This run uses the IHP SG13G2 PDK with a modified .lib file. The gates' delay, capacitance and power values were changed, so the results differ from those of the original IHP SG13G2. The other PDK files (.lef, .gds, wire RC) are unchanged.

**config.mk**
```make
export PLATFORM = ihp-sg13g2
export DESIGN_NAME = seven_seg_scan_ctrl
export DESIGN_NICKNAME = d
export VERILOG_FILES = /design/src/rtl/seven_seg_scan_ctrl.sv
export SDC_FILE = /design/constraint.sdc
export NUM_CORES = 1
export LEC_CHECK = 0
export BUFFER_PORTS_ARGS = -buffer_cell sg13g2_buf_2
export CAP_MARGIN = 20
export CELL_PAD_IN_SITES_DETAIL_PLACEMENT = 1
export CELL_PAD_IN_SITES_GLOBAL_PLACEMENT = 1
export CORE_ASPECT_RATIO = 0.75
export CORE_MARGIN = 20
export CORE_UTILIZATION = 35
export DETAILED_ROUTE_END_ITERATION = 12
export LIB_FILES = /design/modified/sg13g2_stdcell_typ_1p20V_25C.lib
export PLACE_DENSITY_LB_ADDON = 0.2
export SYNTH_ARGS = -nofsm -noshare
export SYNTH_HDL_FRONTEND = slang
export SYNTH_SLANG_ARGS = --single-unit
```
**constraint.sdc**
```tcl
create_clock -name clk -period 4.3 [get_ports clk]
set_input_delay 0 -clock clk [delete_from_list [all_inputs] [get_ports clk]]
set_output_delay 0 -clock clk [all_outputs]
set_load 0.03 [all_outputs]
```
**src/rtl/seven_seg_scan_ctrl.sv**
```systemverilog
// rtl/seven_seg_scan_ctrl.sv - multiplexed 7-segment scan controller with frame-aligned shadow word
module seven_seg_scan_ctrl #(
  parameter int NUM_DIGITS   = 4,
  parameter int PRESCALE     = 50000,
  parameter int BLANK_CYCLES = 16
) (
  input  logic                    clk,
  input  logic                    rst_n,
  input  logic                    wr_valid,
  output logic                    wr_ready,
  input  logic [4*NUM_DIGITS-1:0] wr_data,
  input  logic                    lzb_en,
  output logic [3:0]              digit_code,
  output logic [NUM_DIGITS-1:0]   an_n,
  output logic                    frame_done
);

  localparam int CW = $clog2(PRESCALE);
  localparam int IW = (NUM_DIGITS > 1) ? $clog2(NUM_DIGITS) : 1;
  localparam int DW = 4 * NUM_DIGITS;

  localparam logic [CW-1:0] CNT_LAST   = CW'(PRESCALE - 1);
  localparam logic [CW-1:0] BLANK_LAST = CW'(BLANK_CYCLES - 1);
  localparam logic [IW-1:0] IDX_LAST   = IW'(NUM_DIGITS - 1);

  localparam logic [0:0] ST_BLANK = 1'b0;
  localparam logic [0:0] ST_DRIVE = 1'b1;

  logic [CW-1:0]         r_cnt;
  logic [IW-1:0]         r_idx;
  logic [0:0]            r_state;
  logic [DW-1:0]         r_active;
  logic [DW-1:0]         r_pend;
  logic                  r_pend_full;
  logic                  r_lzb;
  logic [NUM_DIGITS-1:0] r_an_n;
  logic [3:0]            r_code;
  logic                  r_frame_done;

  logic                  w_slot_end;
  logic                  w_frame_end;
  logic                  w_accept;
  logic [CW-1:0]         w_cnt_nxt;
  logic [IW-1:0]         w_idx_nxt;
  logic [0:0]            w_state_nxt;
  logic [DW-1:0]         w_active_nxt;
  logic                  w_lzb_nxt;
  logic [NUM_DIGITS-1:0] w_lz;
  logic                  w_lz_run;
  logic                  w_lz_sel;
  logic [3:0]            w_code_sel;
  logic                  w_blank;
  logic [NUM_DIGITS-1:0] w_an_nxt;
  logic                  w_frame_done_nxt;

  assign w_slot_end  = (r_cnt == CNT_LAST);
  assign w_frame_end = w_slot_end && (r_idx == IDX_LAST);
  assign w_accept    = wr_valid && !r_pend_full;
  assign wr_ready    = ~r_pend_full;

  // Next slot position, FSM state, displayed word and blanking mode
  always_comb begin
    w_cnt_nxt = w_slot_end ? '0 : r_cnt + CW'(1);
    w_idx_nxt = r_idx;
    if (w_slot_end) begin
      w_idx_nxt = (r_idx == IDX_LAST) ? '0 : r_idx + IW'(1);
    end
    w_state_nxt = r_state;
    if (r_state == ST_BLANK) begin
      if (r_cnt == BLANK_LAST) w_state_nxt = ST_DRIVE;
    end else begin
      if (w_slot_end) w_state_nxt = ST_BLANK;
    end
    // New word only lands at the frame wrap; an empty pending slot lets a
    // same-cycle write bypass straight into the active word.
    w_active_nxt = r_active;
    if (w_frame_end) begin
      if (r_pend_full) w_active_nxt = r_pend;
      else if (w_accept) w_active_nxt = wr_data;
    end
    w_lzb_nxt = w_slot_end ? lzb_en : r_lzb;
  end

  // Decode the next cycle's outputs from the next-state values so outputs stay registered
  always_comb begin
    w_lz_run   = 1'b1;
    w_lz       = '0;
    w_lz_sel   = 1'b0;
    w_code_sel = 4'hF;
    for (int k = NUM_DIGITS - 1; k >= 0; k--) begin
      w_lz_run = w_lz_run && (w_active_nxt[4*k +: 4] == 4'h0);
      w_lz[k]  = w_lz_run;
    end
    for (int k = 0; k < NUM_DIGITS; k++) begin
      if (w_idx_nxt == IW'(k)) begin
        w_code_sel = w_active_nxt[4*k +: 4];
        w_lz_sel   = w_lz[k];
      end
    end
    w_blank = w_lzb_nxt && (w_idx_nxt != '0) && w_lz_sel;
    for (int k = 0; k < NUM_DIGITS; k++) begin
      w_an_nxt[k] = !((w_state_nxt == ST_DRIVE) && !w_blank && (w_idx_nxt == IW'(k)));
    end
    w_frame_done_nxt = (w_cnt_nxt == CNT_LAST) && (w_idx_nxt == IDX_LAST);
  end

  // Slot counter, digit index, scan state and slot-sampled blanking mode
  always_ff @(posedge clk or negedge rst_n) begin
    if (!rst_n) begin
      r_cnt   <= '0;
      r_idx   <= '0;
      r_state <= ST_BLANK;
      r_lzb   <= 1'b0;
    end else begin
      r_cnt   <= w_cnt_nxt;
      r_idx   <= w_idx_nxt;
      r_state <= w_state_nxt;
      r_lzb   <= w_lzb_nxt;
    end
  end

  // Host word path: pending shadow register and frame-aligned active word
  always_ff @(posedge clk or negedge rst_n) begin
    if (!rst_n) begin
      r_active    <= {DW{1'b1}};
      r_pend      <= '0;
      r_pend_full <= 1'b0;
    end else begin
      r_active <= w_active_nxt;
      if (w_frame_end && r_pend_full) begin
        r_pend_full <= 1'b0;
      end else if (w_accept && !w_frame_end) begin
        r_pend      <= wr_data;
        r_pend_full <= 1'b1;
      end
    end
  end

  // Registered display outputs
  always_ff @(posedge clk or negedge rst_n) begin
    if (!rst_n) begin
      r_an_n       <= {NUM_DIGITS{1'b1}};
      r_code       <= 4'hF;
      r_frame_done <= 1'b0;
    end else begin
      r_an_n       <= w_an_nxt;
      r_code       <= w_blank ? 4'hF : w_code_sel;
      r_frame_done <= w_frame_done_nxt;
    end
  end

  assign an_n       = r_an_n;
  assign digit_code = r_code;
  assign frame_done = r_frame_done;

endmodule

```
**ihp-sg13g2_excerpts/config.mk**
```make
# Some lines of ihp-sg13g2/config.mk
# The design's config.mk overrides what is set with ?=.
export DONT_USE_CELLS += \
sg13g2_lgcp_1 \
sg13g2_sighold \
sg13g2_slgcp_1 \
sg13g2_dfrbp_2
export IO_PLACER_V ?= Metal2
export IO_PLACER_H ?= Metal3
export CORE_MARGIN ?= 17.5
export PLACE_DENSITY ?= 0.65
export MIN_ROUTING_LAYER    ?= Metal2
export MAX_ROUTING_LAYER    ?= Metal5
```
**ihp-sg13g2_excerpts/tech.lef**
```lef
# Some lines of ihp-sg13g2/lef/sg13g2_tech.lef
LAYER Metal2
  TYPE ROUTING ;
  DIRECTION VERTICAL ;
  PITCH 0.48 ;
  WIDTH 0.20 ;
END Metal2
LAYER Metal3
  TYPE ROUTING ;
  DIRECTION HORIZONTAL ;
  PITCH 0.42 ;
  WIDTH 0.20 ;
END Metal3
LAYER Metal4
  TYPE ROUTING ;
  DIRECTION VERTICAL ;
  PITCH 0.48 ;
  WIDTH 0.20 ;
END Metal4
LAYER Metal5
  TYPE ROUTING ;
  DIRECTION HORIZONTAL ;
  PITCH 0.42 ;
  WIDTH 0.20 ;
END Metal5
# Some lines of ihp-sg13g2/lef/sg13g2_stdcell.lef
SITE CoreSite
  CLASS CORE ;
  SIZE 0.48 BY 3.78 ;
END CoreSite
```
**ihp-sg13g2_excerpts/setRC.tcl**
```tcl
# Some lines of ihp-sg13g2/setRC.tcl
# Resistance in kohm and capacitance in pF, per um of wire. Final timing uses extracted values instead.
set_layer_rc -layer Metal2 -resistance 2.53519E-03 -capacitance 1.69121E-04
set_layer_rc -layer Metal3 -resistance 1.54329E-03 -capacitance 1.82832E-04
set_layer_rc -layer Metal4 -resistance 6.31424E-04 -capacitance 1.66454E-04
set_layer_rc -layer Metal5 -resistance 6.84051E-04 -capacitance 8.57431E-05
set_wire_rc -signal -resistance 2.07259E-03 -capacitance 1.73072E-04
set_wire_rc -clock -resistance 2.48603E-03 -capacitance 1.44812E-04
```
**ihp-sg13g2_excerpts/modified/cells.lib**
```liberty
/* Modified .lib (not the original IHP SG13G2 values) */
/* An excerpt, not the whole library; the values are the modified ones that the flow read. Cells:
   for some kinds of gate, the type with the most total area after synthesis (run 1). Some cells of
   the worst setup path after synthesis (run 1) are included. Delay tables are given for some arcs
   of that path, cut to the rows and columns near its slews and loads. Of an arc's conditions, only
   those that set its delay on the path are kept. The other tables are samples, cut to their first
   index points. Other cells, attributes and tables are omitted. */
/* /design/modified/sg13g2_stdcell_typ_1p20V_25C.lib (modified) */
library (sg13g2_stdcell_typ_1p20V_25C) {
  delay_model : table_lookup;
  capacitive_load_unit (1,pf);
  leakage_power_unit : "1pW";
  time_unit : "1ns";
  voltage_unit : "1V";
  input_threshold_pct_fall : 50;
  input_threshold_pct_rise : 50;
  nom_voltage : 1.2;
  output_threshold_pct_fall : 50;
  output_threshold_pct_rise : 50;
  slew_lower_threshold_pct_fall : 20;
  slew_lower_threshold_pct_rise : 20;
  slew_upper_threshold_pct_fall : 80;
  slew_upper_threshold_pct_rise : 80;
  power_lut_template (POWER_7x7ds1) {
    variable_1 : input_transition_time;
    variable_2 : total_output_net_capacitance;
  }
  lu_table_template (TIMING_DELAY_7x7ds1) {
    variable_1 : input_net_transition;
    variable_2 : total_output_net_capacitance;
  }
  power_lut_template (passive_POWER_7x1ds1) {
    variable_1 : input_transition_time;
  }
  cell (sg13g2_a221oi_1) {
    area : 14.5152;
    cell_leakage_power : 121.549;
    pin (Y) {
      direction : "output";
      function : "!((A1*A2)+(B1*B2)+C1)";
      timing () {
        related_pin : "A1";
        timing_sense : negative_unate;
        timing_type : combinational;
        when : "(A2 * !B1 * !B2 * !C1)";
        cell_fall (TIMING_DELAY_7x7ds1) {
          index_1 ("0.3294, 0.6408");
          index_2 ("0.001, 0.0234");
          values ( \
            "0.27695, 0.553703", \
            "0.371447, 0.732151" \
          );
        }
      }
    }
    pin (A1) {
      direction : "input";
      capacitance : 0.00367852;
    }
    pin (A2) {
      direction : "input";
      capacitance : 0.00372306;
    }
    pin (B1) {
      direction : "input";
      capacitance : 0.00362642;
    }
    pin (B2) {
      direction : "input";
      capacitance : 0.00374553;
    }
    pin (C1) {
      direction : "input";
      capacitance : 0.00354132;
    }
  }
  cell (sg13g2_and2_1) {
    area : 9.072;
    pin (X) {
      direction : "output";
      function : "(A*B)";
      timing () {
        related_pin : "B";
        timing_sense : positive_unate;
        timing_type : combinational;
        cell_rise (TIMING_DELAY_7x7ds1) {
          index_1 ("0.3294, 0.6408");
          index_2 ("0.001, 0.0234, 0.039");
          values ( \
            "0.223765, 0.330862, 0.394555", \
            "0.284547, 0.40294, 0.46595" \
          );
        }
      }
    }
    pin (A) {
      direction : "input";
      capacitance : 0.00320363;
    }
    pin (B) {
      direction : "input";
      capacitance : 0.00319551;
    }
  }
  cell (sg13g2_and3_1) {
    area : 12.7008;
    cell_leakage_power : 90.9304;
    pin (X) {
      direction : "output";
      function : "(A*B*C)";
    }
    pin (A) {
      direction : "input";
      capacitance : 0.00319501;
    }
    pin (B) {
      direction : "input";
      capacitance : 0.00316816;
    }
    pin (C) {
      direction : "input";
      capacitance : 0.00317832;
    }
  }
  cell (sg13g2_buf_1) {
    area : 7.2576;
    cell_leakage_power : 56.2617;
    pin (X) {
      direction : "output";
      function : "A";
    }
    pin (A) {
      direction : "input";
      capacitance : 0.00310084;
    }
  }
  cell (sg13g2_buf_4) {
    area : 14.5152;
    pin (X) {
      direction : "output";
      function : "A";
      timing () {
        related_pin : "A";
        timing_sense : positive_unate;
        timing_type : combinational;
        cell_rise (TIMING_DELAY_7x7ds1) {
          index_1 ("0.0186, 0.0966");
          index_2 ("0.001, 0.0936");
          values ( \
            "0.0850352, 0.175766", \
            "0.135074, 0.227225" \
          );
        }
      }
    }
    pin (A) {
      direction : "input";
      capacitance : 0.00507195;
    }
  }
  cell (sg13g2_dfrbpq_1) {
    area : 48.9888;
    cell_leakage_power : 209.312;
    pin (Q) {
      direction : "output";
      function : "IQ";
      timing () {
        related_pin : "CLK";
        timing_sense : non_unate;
        timing_type : rising_edge;
        cell_rise (TIMING_DELAY_7x7ds1) {
          index_1 ("0.0186, 0.0966");
          index_2 ("0.0234, 0.039");
          values ( \
            "0.261436, 0.312549", \
            "0.306448, 0.357698" \
          );
        }
      }
    }
    pin (CLK) {
      direction : "input";
      capacitance : 0.00340671;
      internal_power () {
        rise_power (passive_POWER_7x1ds1) {
          index_1 ("0.0186, 0.0966, 0.174");
          values ( \
            "0.00817463, 0.00788877, 0.00790831" \
          );
        }
      }
    }
    pin (D) {
      direction : "input";
      capacitance : 0.00174613;
    }
    pin (RESET_B) {
      direction : "input";
      capacitance : 0.00625659;
    }
    ff (IQ,IQN) {
      clear : "RESET_B'";
      clocked_on : "CLK";
      next_state : "D";
    }
  }
  cell (sg13g2_inv_1) {
    area : 5.4432;
    cell_leakage_power : 36.5419;
    pin (Y) {
      direction : "output";
      function : "!(A)";
      timing () {
        related_pin : "A";
        timing_sense : negative_unate;
        timing_type : combinational;
        cell_rise (TIMING_DELAY_7x7ds1) {
          index_1 ("0.0186, 0.0966");
          index_2 ("0.001, 0.0234, 0.039");
          values ( \
            "0.0220042, 0.0908397, 0.137107", \
            "0.0426217, 0.136296, 0.184406" \
          );
        }
      }
    }
    pin (A) {
      direction : "input";
      capacitance : 0.00398576;
    }
  }
  cell (sg13g2_mux2_1) {
    area : 18.144;
    cell_leakage_power : 216.778;
    pin (X) {
      direction : "output";
      function : "(!S*A0)+(S*A1)";
      timing () {
        related_pin : "A0";
        timing_sense : positive_unate;
        timing_type : combinational;
        cell_rise (TIMING_DELAY_7x7ds1) {
          index_1 ("0.0186, 0.0966");
          index_2 ("0.001, 0.0234, 0.039");
          values ( \
            "0.0987584, 0.187037, 0.242526", \
            "0.143152, 0.231846, 0.287456" \
          );
        }
      }
      internal_power () {
        related_pin : "S";
        rise_power (POWER_7x7ds1) {
          index_1 ("0.0186, 0.0966, 0.174");
          index_2 ("0.001, 0.0234, 0.039");
          values ( \
            "0.00807833, 0.00841706, 0.00844153", \
            "0.00799703, 0.00831859, 0.00837057", \
            "0.00796926, 0.00822781, 0.00828263" \
          );
        }
      }
    }
    pin (A0) {
      direction : "input";
      capacitance : 0.00361472;
    }
    pin (A1) {
      direction : "input";
      capacitance : 0.00374999;
    }
    pin (S) {
      direction : "input";
      capacitance : 0.0065654;
    }
  }
  cell (sg13g2_nand4_1) {
    area : 10.8864;
    cell_leakage_power : 43.0387;
    pin (Y) {
      direction : "output";
      function : "!(A*B*C*D)";
      timing () {
        related_pin : "B";
        timing_sense : negative_unate;
        timing_type : combinational;
        cell_fall (TIMING_DELAY_7x7ds1) {
          index_1 ("0.0966, 0.174, 0.3294");
          index_2 ("0.001, 0.0234");
          values ( \
            "0.156338, 0.452772", \
            "0.186013, 0.501668", \
            "0.22889, 0.590593" \
          );
        }
      }
      internal_power () {
        related_pin : "D";
        rise_power (POWER_7x7ds1) {
          index_1 ("0.0186, 0.0966, 0.174");
          index_2 ("0.001, 0.0234, 0.039");
          values ( \
            "0.00255802, 0.00251693, 0.002514", \
            "0.00233641, 0.00242575, 0.00236986", \
            "0.00236121, 0.00236474, 0.00239249" \
          );
        }
      }
    }
    pin (A) {
      direction : "input";
      capacitance : 0.00312942;
    }
    pin (B) {
      direction : "input";
      capacitance : 0.00328127;
    }
    pin (C) {
      direction : "input";
      capacitance : 0.00330169;
    }
    pin (D) {
      direction : "input";
      capacitance : 0.00326928;
    }
  }
  cell (sg13g2_nor2_1) {
    area : 7.2576;
    cell_leakage_power : 61.3634;
    pin (Y) {
      direction : "output";
      function : "!(A+B)";
    }
    pin (A) {
      direction : "input";
      capacitance : 0.00395288;
    }
    pin (B) {
      direction : "input";
      capacitance : 0.00379478;
    }
  }
  cell (sg13g2_nor3_2) {
    area : 16.3296;
    pin (Y) {
      direction : "output";
      function : "!(A+B+C)";
      timing () {
        related_pin : "C";
        timing_sense : negative_unate;
        timing_type : combinational;
        cell_rise (TIMING_DELAY_7x7ds1) {
          index_1 ("0.3294, 0.6408");
          index_2 ("0.001, 0.0468, 0.078");
          values ( \
            "0.20264, 0.730704, 1.00917", \
            "0.258148, 0.92102, 1.23808" \
          );
        }
      }
    }
    pin (A) {
      direction : "input";
      capacitance : 0.0074876;
    }
    pin (B) {
      direction : "input";
      capacitance : 0.00747734;
    }
    pin (C) {
      direction : "input";
      capacitance : 0.0072434;
    }
  }
  cell (sg13g2_o21ai_1) {
    area : 9.072;
    cell_leakage_power : 63.32;
    pin (Y) {
      direction : "output";
      function : "!((A1+A2)*B1)";
      timing () {
        related_pin : "A1";
        timing_sense : negative_unate;
        timing_type : combinational;
        cell_rise (TIMING_DELAY_7x7ds1) {
          index_1 ("0.0186, 0.0966");
          index_2 ("0.001, 0.0234");
          values ( \
            "0.0675099, 0.225863", \
            "0.0963018, 0.258592" \
          );
        }
      }
    }
    pin (A1) {
      direction : "input";
      capacitance : 0.00360756;
    }
    pin (A2) {
      direction : "input";
      capacitance : 0.00357444;
    }
    pin (B1) {
      direction : "input";
      capacitance : 0.0034343;
    }
  }
  cell (sg13g2_or2_1) {
    area : 9.072;
    cell_leakage_power : 70.0859;
    pin (X) {
      direction : "output";
      function : "(A+B)";
      timing () {
        related_pin : "B";
        timing_sense : positive_unate;
        timing_type : combinational;
        cell_rise (TIMING_DELAY_7x7ds1) {
          index_1 ("0.0186, 0.0966");
          index_2 ("0.001, 0.0234, 0.039");
          values ( \
            "0.073067, 0.164942, 0.225597", \
            "0.12091, 0.213762, 0.274623" \
          );
        }
      }
    }
    pin (A) {
      direction : "input";
      capacitance : 0.0025675;
    }
    pin (B) {
      direction : "input";
      capacitance : 0.002389;
    }
  }
  cell (sg13g2_xnor2_1) {
    area : 14.5152;
    cell_leakage_power : 126.599;
    pin (Y) {
      direction : "output";
      function : "!(A^B)";
      timing () {
        related_pin : "A";
        timing_sense : non_unate;
        timing_type : combinational;
        cell_rise (TIMING_DELAY_7x7ds1) {
          index_1 ("0.0186, 0.0966, 0.174");
          index_2 ("0.001, 0.0234");
          values ( \
            "0.0674512, 0.231155", \
            "0.101603, 0.271043", \
            "0.122819, 0.305495" \
          );
        }
      }
    }
    pin (A) {
      direction : "input";
      capacitance : 0.00668993;
    }
    pin (B) {
      direction : "input";
      capacitance : 0.00605509;
    }
  }
}
```
# results with the modified .lib
Use of the excerpt's cells after synthesis (run 1)
Instances and area
  dfrbpq_1: number 62, area of all instances 3037.3 sq um
  mux2_1: number 18, area of all instances 326.6 sq um
  nand4_1: number 30, area of all instances 326.6 sq um
  a221oi_1: number 12, area of all instances 174.2 sq um
  xnor2_1: number 12, area of all instances 174.2 sq um
  nor2_1: number 20, area of all instances 145.2 sq um
  inv_1: number 25, area of all instances 136.1 sq um
  buf_1: number 17, area of all instances 123.4 sq um
  o21ai_1: number 13, area of all instances 117.9 sq um
  and3_1: number 8, area of all instances 101.6 sq um
  or2_1: number 8, area of all instances 72.6 sq um
  and2_1: number 7, area of all instances 63.5 sq um
  nor3_2: number 2, area of all instances 32.7 sq um
  buf_4: number 1, area of all instances 14.5 sq um
  other types (17): number 95, area of all instances 996.0 sq um
  total: number 330, area of all instances 5842.3 sq um

Cell delays on the worst setup path before layout (run 1)
No wires, ideal clock.
Launch
  path kind: register to register
  launch clock arrival: 0.0000 ns
Arcs
  dfrbpq_1: arc CLK->Q, transitions rise->rise, input slew 0.0000 ns, load 0.0236 pF, cell delay 0.2514 ns
  nand4_1: arc B->Y, transitions rise->fall, input slew 0.1227 ns, load 0.0164 pF, cell delay 0.3751 ns
  nor3_2: arc C->Y, transitions fall->rise, input slew 0.3515 ns, load 0.0295 pF, cell delay 0.5408 ns
  and2_1: arc B->X, transitions rise->rise, input slew 0.5039 ns, load 0.0053 pF, cell delay 0.2795 ns
  buf_4: arc A->X, transitions rise->rise, input slew 0.0694 ns, load 0.0243 pF, cell delay 0.1407 ns
  or2_1: arc B->X, transitions rise->rise, input slew 0.0516 ns, load 0.0032 pF, cell delay 0.1022 ns
  nand4_1: arc A->Y, transitions rise->fall, input slew 0.0353 ns, load 0.0151 pF, cell delay 0.2844 ns
  nor4_2: arc A->Y, transitions fall->rise, input slew 0.3243 ns, load 0.0261 pF, cell delay 0.6551 ns
  a221oi_1: arc A1->Y, transitions rise->fall, input slew 0.6027 ns, load 0.0018 pF, cell delay 0.3718 ns
End of the path
  arrival time: 3.0010 ns
  data required time: 4.0426 ns
  path slack: 1.0416 ns

# results with the modified .lib
==> results of run 1 <==
## layout make-up
| type | count | area [um2] | share of cell area |
|---|---|---|---|
| Sequential cell | 62 | 3037 | 0.4163 |
| Multi-Input combinational cell | 225 | 2531 | 0.3469 |
| Timing Repair Buffer | 82 | 823.7 | 0.1129 |
| Clock buffer | 19 | 767.5 | 0.1052 |
| Inverter | 25 | 136.1 | 0.01865 |
## cells by family after synthesis
family	after synthesis	share of synthesized area
buffers and inverters	43	0.04690
multiplexers	19	0.06242
AO/OA/AOI/OAI	54	0.1015
AND/OR/NAND/NOR	135	0.2270
XOR/XNOR	17	0.04224
flip-flops	62	0.5199
## worst reg2reg max path, delay by kind of cell, from the launching register on
kind	cells	stage delay (ps)
buffers and inverters	3	700
flip-flops	1	300
AND/OR/NAND/NOR	5	1570
AO/OA/AOI/OAI	2	770
## state kept, by name (all words and copies together), names as in the netlist
signal / cells
an_n: 4
digit_code: 4
frame_done: 1
r_active: 16
r_cnt: 16
r_idx: 2
r_lzb: 1
r_pend: 16
r_pend_full: 1
r_state: 1
## routing by layer
layer / up-vias / part of all wire / GRT usage
Metal1: 1404 / - / -
Metal2: 1257 / 0.49 / 0.1296
Metal4: 0 / 0.0083 / 0
Metal5: - / 0 / 0
Metal3: 24 / 0.51 / 0.1073
## worst max-delay path by stage
| stage | end | from | cells past startpoint | slack [ps] |
|---|---|---|---|---|
| 2_1_floorplan | an_n[2]$_DFF_PN1_ | r_cnt[0]$_DFF_PN0_ | 8 | 1040 |
| 3_3_place_gp | an_n[2]$_DFF_PN1_ | r_cnt[0]$_DFF_PN0_ | 7 | 360 |
| 3_5_place_dp | digit_code[0]$_DFF_PN1_ | r_cnt[0]$_DFF_PN0_ | 7 | 100 |
| 4_1_cts | digit_code[0]$_DFF_PN1_ | r_cnt[0]$_DFF_PN0_ | 7 | 70 |
| 5_1_grt | digit_code[0]$_DFF_PN1_ | r_cnt[0]$_DFF_PN0_ | 9 | 390 |
| 6_report | digit_code[2]$_DFF_PN1_ | r_idx[1]$_DFF_PN0_ | 10 | 760 |
## where the power goes
| part | internal, uW | switching [uW] |
|---|---|---|
| combinational | 20.4 | 17.5 |
| clock | 583 | 262 |
| sequential | 571 | 5.12 |
## through the flow
stage                     cell area (um2)  worst slack (ps)
after detailed placement             6185             101.7
final                                7296             757.8
after global placement               6185             363.9
after floorplan                      5842              1042
after CTS                            7263             67.54
after global routing                 7296             393.3
## cells in the mapped netlist (8+ instances only)
cell type   n
nor2_1     20
a221oi_1   12
and3_1      8
nand2_1    18
mux2_1     18
nand2b_1    8
a21o_1      9
buf_1      17
a21oi_1    17
o21ai_1    13
dfrbpq_1   62
inv_1      25
or2_1       8
nand4_1    30
nand3_1    11
xnor2_1    12
## repair_timing
action | CTS | global route
endpoints found under the hold margin | 23 | 0
setup buffers | 0 | 4
endpoints found under the setup margin | 0 | 7
hold buffers | 19 | 0
==> results.toml, run 1 <==
[global_route]
grt_pass1_wl_um = 19270
first_global_vias = 3005
antenna_found_initial = 0
grt-ovfl-total = 0
grt_max_degree = 17
grtUsageTotal = 0.05871

[critical_path]
cp_cell_sequence = "and4_1 -> and2_1 -> buf_1 -> and3_1 -> buf_1 -> a221oi_1 -> nand2_1 -> nor4_2 -> buf_2 -> a221oi_1"
rrSetupSlack_ps = 760
ff2ff_path_depth = 10
cp_slowest_stage_delay_ps = 580
cp.required_ps = 4520
r2r_start = "r_idx[1]$_DFF_PN0_"
timing.critical_path.buf_inv = 3
r2r_end = "digit_code[2]$_DFF_PN1_"
cp_top_family = "simple AND/OR/NAND/NOR gates"
worst-path-max-fanout = 8
crit_arrival_ps = 3760
end_kind = "register"
worstSetupPathType = "register to register"
cpMaxStageDelayCell = "a221oi_1"
start_kind = "register"

[layout]
syn_to_final_growth_pct = 24.88
fin_nets = 433
final_cells = 413
drive_above_1_share = 0.1308
postLayoutCoreUtil = 0.4632
fillers = 1026
final_common_cell = "dfrbpq_1"
final_cell_mix = "dfrbpq_1 (62), buf_2 (33), buf_1 (32)"
diodes = 0

[routing]
avgViaCountPerCell = 6.501
drt_iter0_markers = 85
first_pass_iters = 4
postRouteWirelength_um = 12100
drcViolationCount = 0
ant_nets = 0
num_vias = 2685
metal4_length_um = 100
wl_metal3_um = 6113
wl_metal2_um = 5882
routedWlPerCell_um = 29.29

[power]
ir_drop_mv = 2.999
p_leak_uw = 0.4123
total_power_uw = 1460
power_density_nw_per_um2 = 200.1

[min_path]
min_to = "r_pend[1]$_DFFE_PN0P_"
hold_path.startpoint = "wr_data[1]"
holdPathStages = 3
hold_class = "input port to register"

[timing]
fin_crit_sh = 0.8238
drv_fanout = 1
tns_ps = 0
relSlewSlack = 0.6846
tightestPinTransition_ps = 791.0
period_needed_ps = 3542
rsz0062_at_grt = "false"
skew_ps = 6.795
hold_violations = 0
fmax_ghz = 0.2823
setup_viol = 0
hold_slack_ps = 276.8
slew_viol_final = 0

[die]
num_rows = 28
dieArea_um2 = 28740
die_h_um = 151.9
ioPinCount = 30
coreArea_um2 = 15750
start_util = 0.3710
tap_cells = 0
die_x_um = 189.2

[cts]
tritoncts = "done"
cts_resized = 0
numCtsBuffers = 17
h-tree-depth = 4
clockBufferDepth = 2
cts_root_buf = "buf_8"
clock_sinks = 62
clkSlewWorstSetupHoldPaths_ps = 40
insertion_delay_ps = 420

[placement]
globalplace.congestion = 0.4942
dp_cells = 371
io_buffers = 29
hpwl_um = 9193

[yosys]
ys_seq_elements = 62
yosysWarnings = 1
avgSynthCellArea_um2 = 17.70
seq_area_frac_synth = 0.5199
yosysUniqueCellTypes = 31
synth_top_area_frac = 0.5199
netlist_instances = 330
synth_area_leaders = "dfrbpq_1 (52%), mux2_1 (5.6%), nand4_1 (5.6%)"
syn-cell-area_um2 = 5842
yosysTopAreaCell = "dfrbpq_1"
ys.flop_type = "dfrbpq_1"
syn-num-nets = 350

[outcome]
outcome = "finished with violations"
violations = "fanout limit"

[run]
cap_violations = 0
Power figures use the tool's default switching activity.
==> run 2: changes to the inputs <==
==> constraint.sdc (replaced) <==
create_clock -name clk -period 3.3 [get_ports clk]
set_input_delay 0 -clock clk [delete_from_list [all_inputs] [get_ports clk]]
set_output_delay 0 -clock clk [all_outputs]
set_load 0.03 [all_outputs]
# results with the modified .lib
==> run 2 against run 1 <==
Via count increased by 3.1%. Global-route usage rose by 0.23 points. Highest routed layer unchanged. Power is 30% higher. The run still ends with fanout limit unresolved. Count of clock-buffer cells in the layout did not move. Largest cell class unchanged. Clock power up 30%. Design area grew 1.8%. Critical endpoint is now digit_code[0]$_DFF_PN1_.
==> results.toml, run 2 (synthesis gave the netlist of run 1 again) <==
[outcome]
outcome = "finished with violations"
violations = "fanout limit"

[timing]
drv_fanout = 1
rsz0062_at_grt = "false"
tightestPinTransition_ps = 529.8
fmax_ghz = 0.3280
period_needed_ps = 3049
relSlewSlack = 0.7887
fin_crit_sh = 0.9239
skew_ps = 42.55
setup_viol = 0
tns_ps = 0
slew_viol_final = 0
hold_violations = 0
hold_slack_ps = 253.7

[layout]
syn_to_final_growth_pct = 27.08
final_common_cell = "dfrbpq_1"
final_cell_mix = "dfrbpq_1 (62), buf_1 (49), buf_2 (35)"
design_area_um2 = 7425
diodes = 0
final_cells = 431
fin_nets = 451
fillers = 1042
drive_above_1_share = 0.1346
top_regs = "r_active x16, r_cnt x16, r_pend x16"

[critical_path]
worst-path-max-fanout = 7
r2r_end = "digit_code[0]$_DFF_PN1_"
start_kind = "register"
crit_arrival_ps = 3290
r2r_start = "r_cnt[7]$_DFF_PN0_"
worstSetupPathType = "register to register"
cp.required_ps = 3540
rrSetupSlack_ps = 250
ff2ff_path_depth = 10
end_kind = "register"

[placement]
post_dp_cell_area_um2 = 6312
hpwl_um = 9569
globalplace.congestion = 0.4955
dp_cells = 388
io_buffers = 29

[routing]
wl_metal3_um = 6418
first_pass_iters = 4
ant_nets = 0
wl_metal2_um = 5859
num_vias = 2767
avgViaCountPerCell = 6.420
postRouteWirelength_um = 12380
routedWlPerCell_um = 28.72
metal4_length_um = 101
drcViolationCount = 0
drt_iter0_markers = 125

[cts]
clkSlewWorstSetupHoldPaths_ps = 40
clock_sinks = 62
tritoncts = "done"
h-tree-depth = 4
insertion_delay_ps = 450
cts_root_buf = "buf_8"
numCtsBuffers = 17
clockBufferDepth = 2

[power]
p_leak_uw = 0.4027
ir_drop_mv = 2.518
power_density_nw_per_um2 = 256.3

[run]
cap_violations = 0

[global_route]
grt_max_degree = 17
first_global_vias = 3080
grtUsageTotal = 0.06103
antenna_found_initial = 0
grt_pass1_wl_um = 19710
grt-ovfl-total = 0

[die]
num_rows = 28
die_h_um = 151.9
tap_cells = 0
start_util = 0.3710
ioPinCount = 30
die_x_um = 189.2
dieArea_um2 = 28740
coreArea_um2 = 15750

[min_path]
min_to = "r_pend[3]$_DFFE_PN0P_"
holdPathStages = 3
hold_class = "input port to register"
hold_path.startpoint = "wr_data[3]"
-- run 2: changes by cell type in the layout (fill, tap and decap cells not counted), sizes merged --
cell and delta:
dlygate4sd3 -1, buf +19
-- run 2: what timing repair did --
item,CTS,global route
hold endpoints to repair,21,0
setup endpoints to repair,6,6
hold buffers,18,0
gates resized for setup,1,2
pin swaps,1,8
setup buffers,1,5
-- run 2: final cells by class --
| cell class | instances | area, um2 | share of cell area |
|---|---|---|---|
| Sequential cell | 62 | 3037 | 0.4091 |
| Multi-Input combinational cell | 225 | 2535 | 0.3414 |
| Timing Repair Buffer | 100 | 948.9 | 0.1278 |
| Clock buffer | 19 | 767.5 | 0.1034 |
| Inverter | 25 | 136.1 | 0.01833 |
-- run 2: metrics by stage --
| step | setup slack [ps] | total power, uW | util |
|---|---|---|---|
| 6_report | 251.0 | 1903 | 0.4714 |
| 5_1_grt | 13.22 | 1959 | 0.4714 |
| 4_1_cts | 98.49 | 1915 | 0.4690 |
| 3_5_place_dp | -211.0 | 796.5 | 0.4008 |
| 3_3_place_gp | 94.32 | 796.0 | 0.4008 |
| 2_1_floorplan | 41.57 | 767.6 | - |
-- run 2: how the worst max path moves through the flow --
stage                                   from                       to  slack (ps)  cells after the start
after detailed placement  r_cnt[1]$_DFF_PN0_  digit_code[0]$_DFF_PN1_        -210                      9
after CTS                 r_cnt[4]$_DFF_PN0_  digit_code[0]$_DFF_PN1_         100                      9
final                     r_cnt[7]$_DFF_PN0_  digit_code[0]$_DFF_PN1_         250                     10
after global placement    r_cnt[0]$_DFF_PN0_        an_n[2]$_DFF_PN1_          90                      9
after global routing      r_idx[1]$_DFF_PN0_  digit_code[0]$_DFF_PN1_          10                     10
after floorplan           r_cnt[0]$_DFF_PN0_        an_n[2]$_DFF_PN1_          40                      8
-- run 2: power breakdown --
part | switching, uW | internal (uW) | total (uW)
clock network | 338 | 763 | 1100
logic | 22.9 | 26.3 | 49.2
registers | 6.99 | 744 | 751
total | 368 | 1530 | 1900
-- run 2: per-layer routing --
layer / global-route usage / part of all wire / vias to the layer above
Metal1: - / - / 1435
Metal3: 0.1112 / 0.52 / 25
Metal2: 0.1351 / 0.47 / 1307
Metal5: 0 / 0 / -
Metal4: 0 / 0.0082 / 0
-- run 2: critical path, stage by stage (launching register included) --
cell and delay (ps):
dfrbpq_1 280, or3_1 270, nor3_2 170, buf_2 170, buf_2 160, and3_2 240
nand2_1 120, nand4_1 510, nor4_2 420, buf_1 270, a221oi_1 260
==> run 3: changes to the inputs <==
--- a/config.mk
+++ b/config.mk
@@ -5,11 +5,12 @@
 export SDC_FILE = /design/constraint.sdc
 export NUM_CORES = 1
 export LEC_CHECK = 0
+export ABC_AREA = 1
 export BUFFER_PORTS_ARGS = -buffer_cell sg13g2_buf_2
 export CAP_MARGIN = 20
 export CELL_PAD_IN_SITES_DETAIL_PLACEMENT = 1
 export CELL_PAD_IN_SITES_GLOBAL_PLACEMENT = 1
-export CORE_ASPECT_RATIO = 0.75
+export CORE_ASPECT_RATIO = 2
 export CORE_MARGIN = 20
 export CORE_UTILIZATION = 35
 export DETAILED_ROUTE_END_ITERATION = 12
# results with the modified .lib
==> run 3 against run 2 <==
The flow still finishes with violations (fanout limit). First-iteration DRC count shrank 14%. Die area shrank 1.4%. Worst setup slack lost 76 ps. Via count shrank 3.4%. Sequential cell count is the same. Clock power is essentially flat. Combinational power grew 50%. Core utilization grew 0.32 points. Design area shrank 1.3%. Routed wire length shrank 4.6%. Clock skew shrank 39 ps.
==> results.toml, run 3 <==
[die]
dieArea_um2 = 28320
die_x_um = 129.4
num_rows = 46
tap_cells = 0
coreArea_um2 = 15440
die_h_um = 218.8
start_util = 0.3625
ioPinCount = 30

[power]
ir_drop_mv = 2.432
p_int_uw = 1551
power_switching_uw = 381.7
clockPowerShare = 0.568
combPwrFrac = 0.038
switching_share = 0.1974
p_leak_uw = 0.3836
power_density_nw_per_um2 = 263.8
power_frac_seq = 0.394
total_power_uw = 1933

[timing]
fin_crit_sh = 0.9470
layout_setup_ws_ps = 174.9
tightestPinTransition_ps = 442.9
skew_ps = 3.734
relSlewSlack = 0.8234
hold_violations = 0
period_needed_ps = 3125
setup_viol = 0
slew_viol_final = 0
tns_ps = 0
drv_fanout = 1
fmax_ghz = 0.3200

[placement]
globalplace.congestion = 0.4673
dp_cells = 413
post_dp_cell_area_um2 = 6017
hpwl_um = 8969
io_buffers = 29
place_ws_ps = 96.49

[routing]
drt_iter0_markers = 108
routedWlPerCell_um = 24.70
avgViaCountPerCell = 5.594
first_pass_iters = 4
postRouteWirelength_um = 11810
drcViolationCount = 0
num_vias = 2674
ant_nets = 0

[yosys]
syn-cell-area_um2 = 5597
netlist_instances = 361
ys.flop_type = "dfrbpq_1"
synth_area_leaders = "dfrbpq_1 (54%), o21ai_1 (8.4%), inv_1 (8.4%)"
ys_seq_elements = 62
synth.most_common_cell = "inv_1"
seq_area_frac_synth = 0.5426
yosysTopAreaCell = "dfrbpq_1"
synth_top_area_frac = 0.5426
synth_commonest_cells = "inv_1 (86), dfrbpq_1 (62), nand2_1 (53), o21ai_1 (52)"
avgSynthCellArea_um2 = 15.51
yosysWarnings = 1
yosysUniqueCellTypes = 22
syn-num-nets = 381

[critical_path]
rrSetupSlack_ps = 170
cp_slowest_stage_delay_ps = 280
cp_cell_sequence = "nand2_2 -> nor2_2 -> buf_2 -> inv_2 -> nor2_2 -> buf_1 -> nand2_2 -> xnor2_1 -> buf_1 -> buf_1 -> buf_1 -> buf_1 -> buf_1 -> buf_1 -> buf_1 -> buf_1 -> buf_1 -> buf_1 -> buf_1 -> buf_1 -> o21ai_1 -> nand3_1 -> nand3_1 -> inv_1"
crit_arrival_ps = 3410
r2r_start = "r_cnt[1]$_DFF_PN0_"
timing.critical_path.buf_inv = 16
start_kind = "register"
crit_top_cell = "buf_1"
cpMaxStageDelayCell = "dfrbpq_1"
cp_top_family = "buffers and inverters"
r2r_end = "digit_code[0]$_DFF_PN1_"
worst-path-max-fanout = 4
end_kind = "register"
cp.required_ps = 3580
worstSetupPathType = "register to register"
cp-startpoint = "r_cnt[1]$_DFF_PN0_"
ff2ff_path_depth = 24

[global_route]
grtUsageTotal = 0.06032
first_global_vias = 2754
grt-ovfl-total = 0
grt_max_degree = 17
antenna_found_initial = 0
grt_pass1_wl_um = 18320

[layout]
final_common_cell = "inv_1"
multiInputGateArea_um2 = 2038
drive_above_1_share = 0.1653
diodes = 0
seq_area_um2 = 3039
design_area_um2 = 7328
fin_nets = 498
final_cells = 478
syn_to_final_growth_pct = 30.92
fillers = 1069
top_regs = "r_active x16, r_cnt x16, r_pend x16"
final_cell_mix = "inv_1 (85), dfrbpq_1 (61), o21ai_1 (52), buf_1 (52), nand2_1 (49)"

[min_path]
holdPathStages = 4
hold_path.startpoint = "wr_valid"
hold_class = "input port to register"
min_to = "r_pend_full$_DFFE_PN0P_"

[cts]
tritoncts = "done"
cts_root_buf = "buf_8"
clkSlewWorstSetupHoldPaths_ps = 40
clockBufferDepth = 2
clock_sinks = 62
numCtsBuffers = 17
h-tree-depth = 4
insertion_delay_ps = 420

[outcome]
outcome = "finished with violations"
violations = "fanout limit"

[run]
cap_violations = 0
## run 3: changes by cell type in the layout (fill, tap and decap cells not counted), moves of 8 or more
cell,change
a21oi_1,-17
nand2_2,+10
nor2_1,-14
o21ai_1,+39
nor2_2,+8
a221oi_1,-11
or2_1,-8
inv_1,+60
nand4_1,-22
nand2_1,+32
## run 3: worst max-delay path by stage
stage | endpoint | depth (start not counted)
after CTS | an_n[2]$_DFF_PN1_ | 16
after floorplan | frame_done$_DFF_PN0_ | 16
final | digit_code[0]$_DFF_PN1_ | 24
after global placement | digit_code[2]$_DFF_PN1_ | 16
after global routing | digit_code[0]$_DFF_PN1_ | 24
after detailed placement | frame_done$_DFF_PN0_ | 18
## run 3: cell families (layout without fill, tap and decap cells)
| logic type | Yosys count | count (layout) | synth area share |
|---|---|---|---|
| buf+inv | 96 | 213 | 0.09919 |
| mux | 18 | 18 | 0.05835 |
| flops | 62 | 62 | 0.5426 |
| compound gates | 61 | 61 | 0.1030 |
| xor+xnor | 9 | 9 | 0.02334 |
| simple gates | 115 | 115 | 0.1734 |
## run 3: worst register-to-register path, stage by stage (launching register included)
cell,delay [ps]
dfrbpq_1,280
nand2_2,150
nor2_2,170
buf_2,150
inv_2,50
nor2_2,150
buf_1,150
nand2_2,100
xnor2_1,240
buf_1,150
buf_1,90
buf_1,90
buf_1,90
buf_1,90
buf_1,90
buf_1,90
buf_1,100
buf_1,100
buf_1,80
buf_1,100
buf_1,110
o21ai_1,80
nand3_1,90
nand3_1,150
inv_1,50
## run 3: stage by stage
| stage | hold slack (ps) | util |
|---|---|---|
| floorplan | 114.5 | - |
| global placement | 228.3 | 0.3897 |
| detailed placement | 233.4 | 0.3897 |
| CTS | 181.0 | 0.4584 |
| global route | 199.2 | 0.4746 |
| finish | 184.2 | 0.4746 |
## run 3: cell type report
type,instances,area share
timing repair buffer,104,0.1344
inverter,90,0.06809
sequential,62,0.4147
clock buffer,19,0.1047
multi-input combinational,203,0.2780
## run 3: timing repair
| item | CTS | global route |
|---|---|---|
| setup buffers | 0 | 28 |
| resized for setup | 0 | 12 |
| hold buffers | 18 | 0 |
| setup endpoints to repair | 0 | 9 |
| endpoints found under the hold margin | 19 | 0 |
## run 3: metal layers
metal | up-vias | GRT usage | wire [um]
Metal5 | - | 0 | 0
Metal4 | 0 | 0.001603 | 265
Metal3 | 35 | 0.07309 | 3732
Metal2 | 1218 | 0.1766 | 7808
Metal1 | 1421 | - | -
## run 3: power groups by stage
stage | clock, uW | combinational [uW] | sequential (uW)
after global routing | 1140 | 81.7 | 764
after floorplan | 0 | 29.7 | 769
after detailed placement | 0 | 60.4 | 770
after CTS | 1110 | 74.7 | 762
after global placement | 0 | 59.5 | 770
final | 1100 | 73.8 | 762
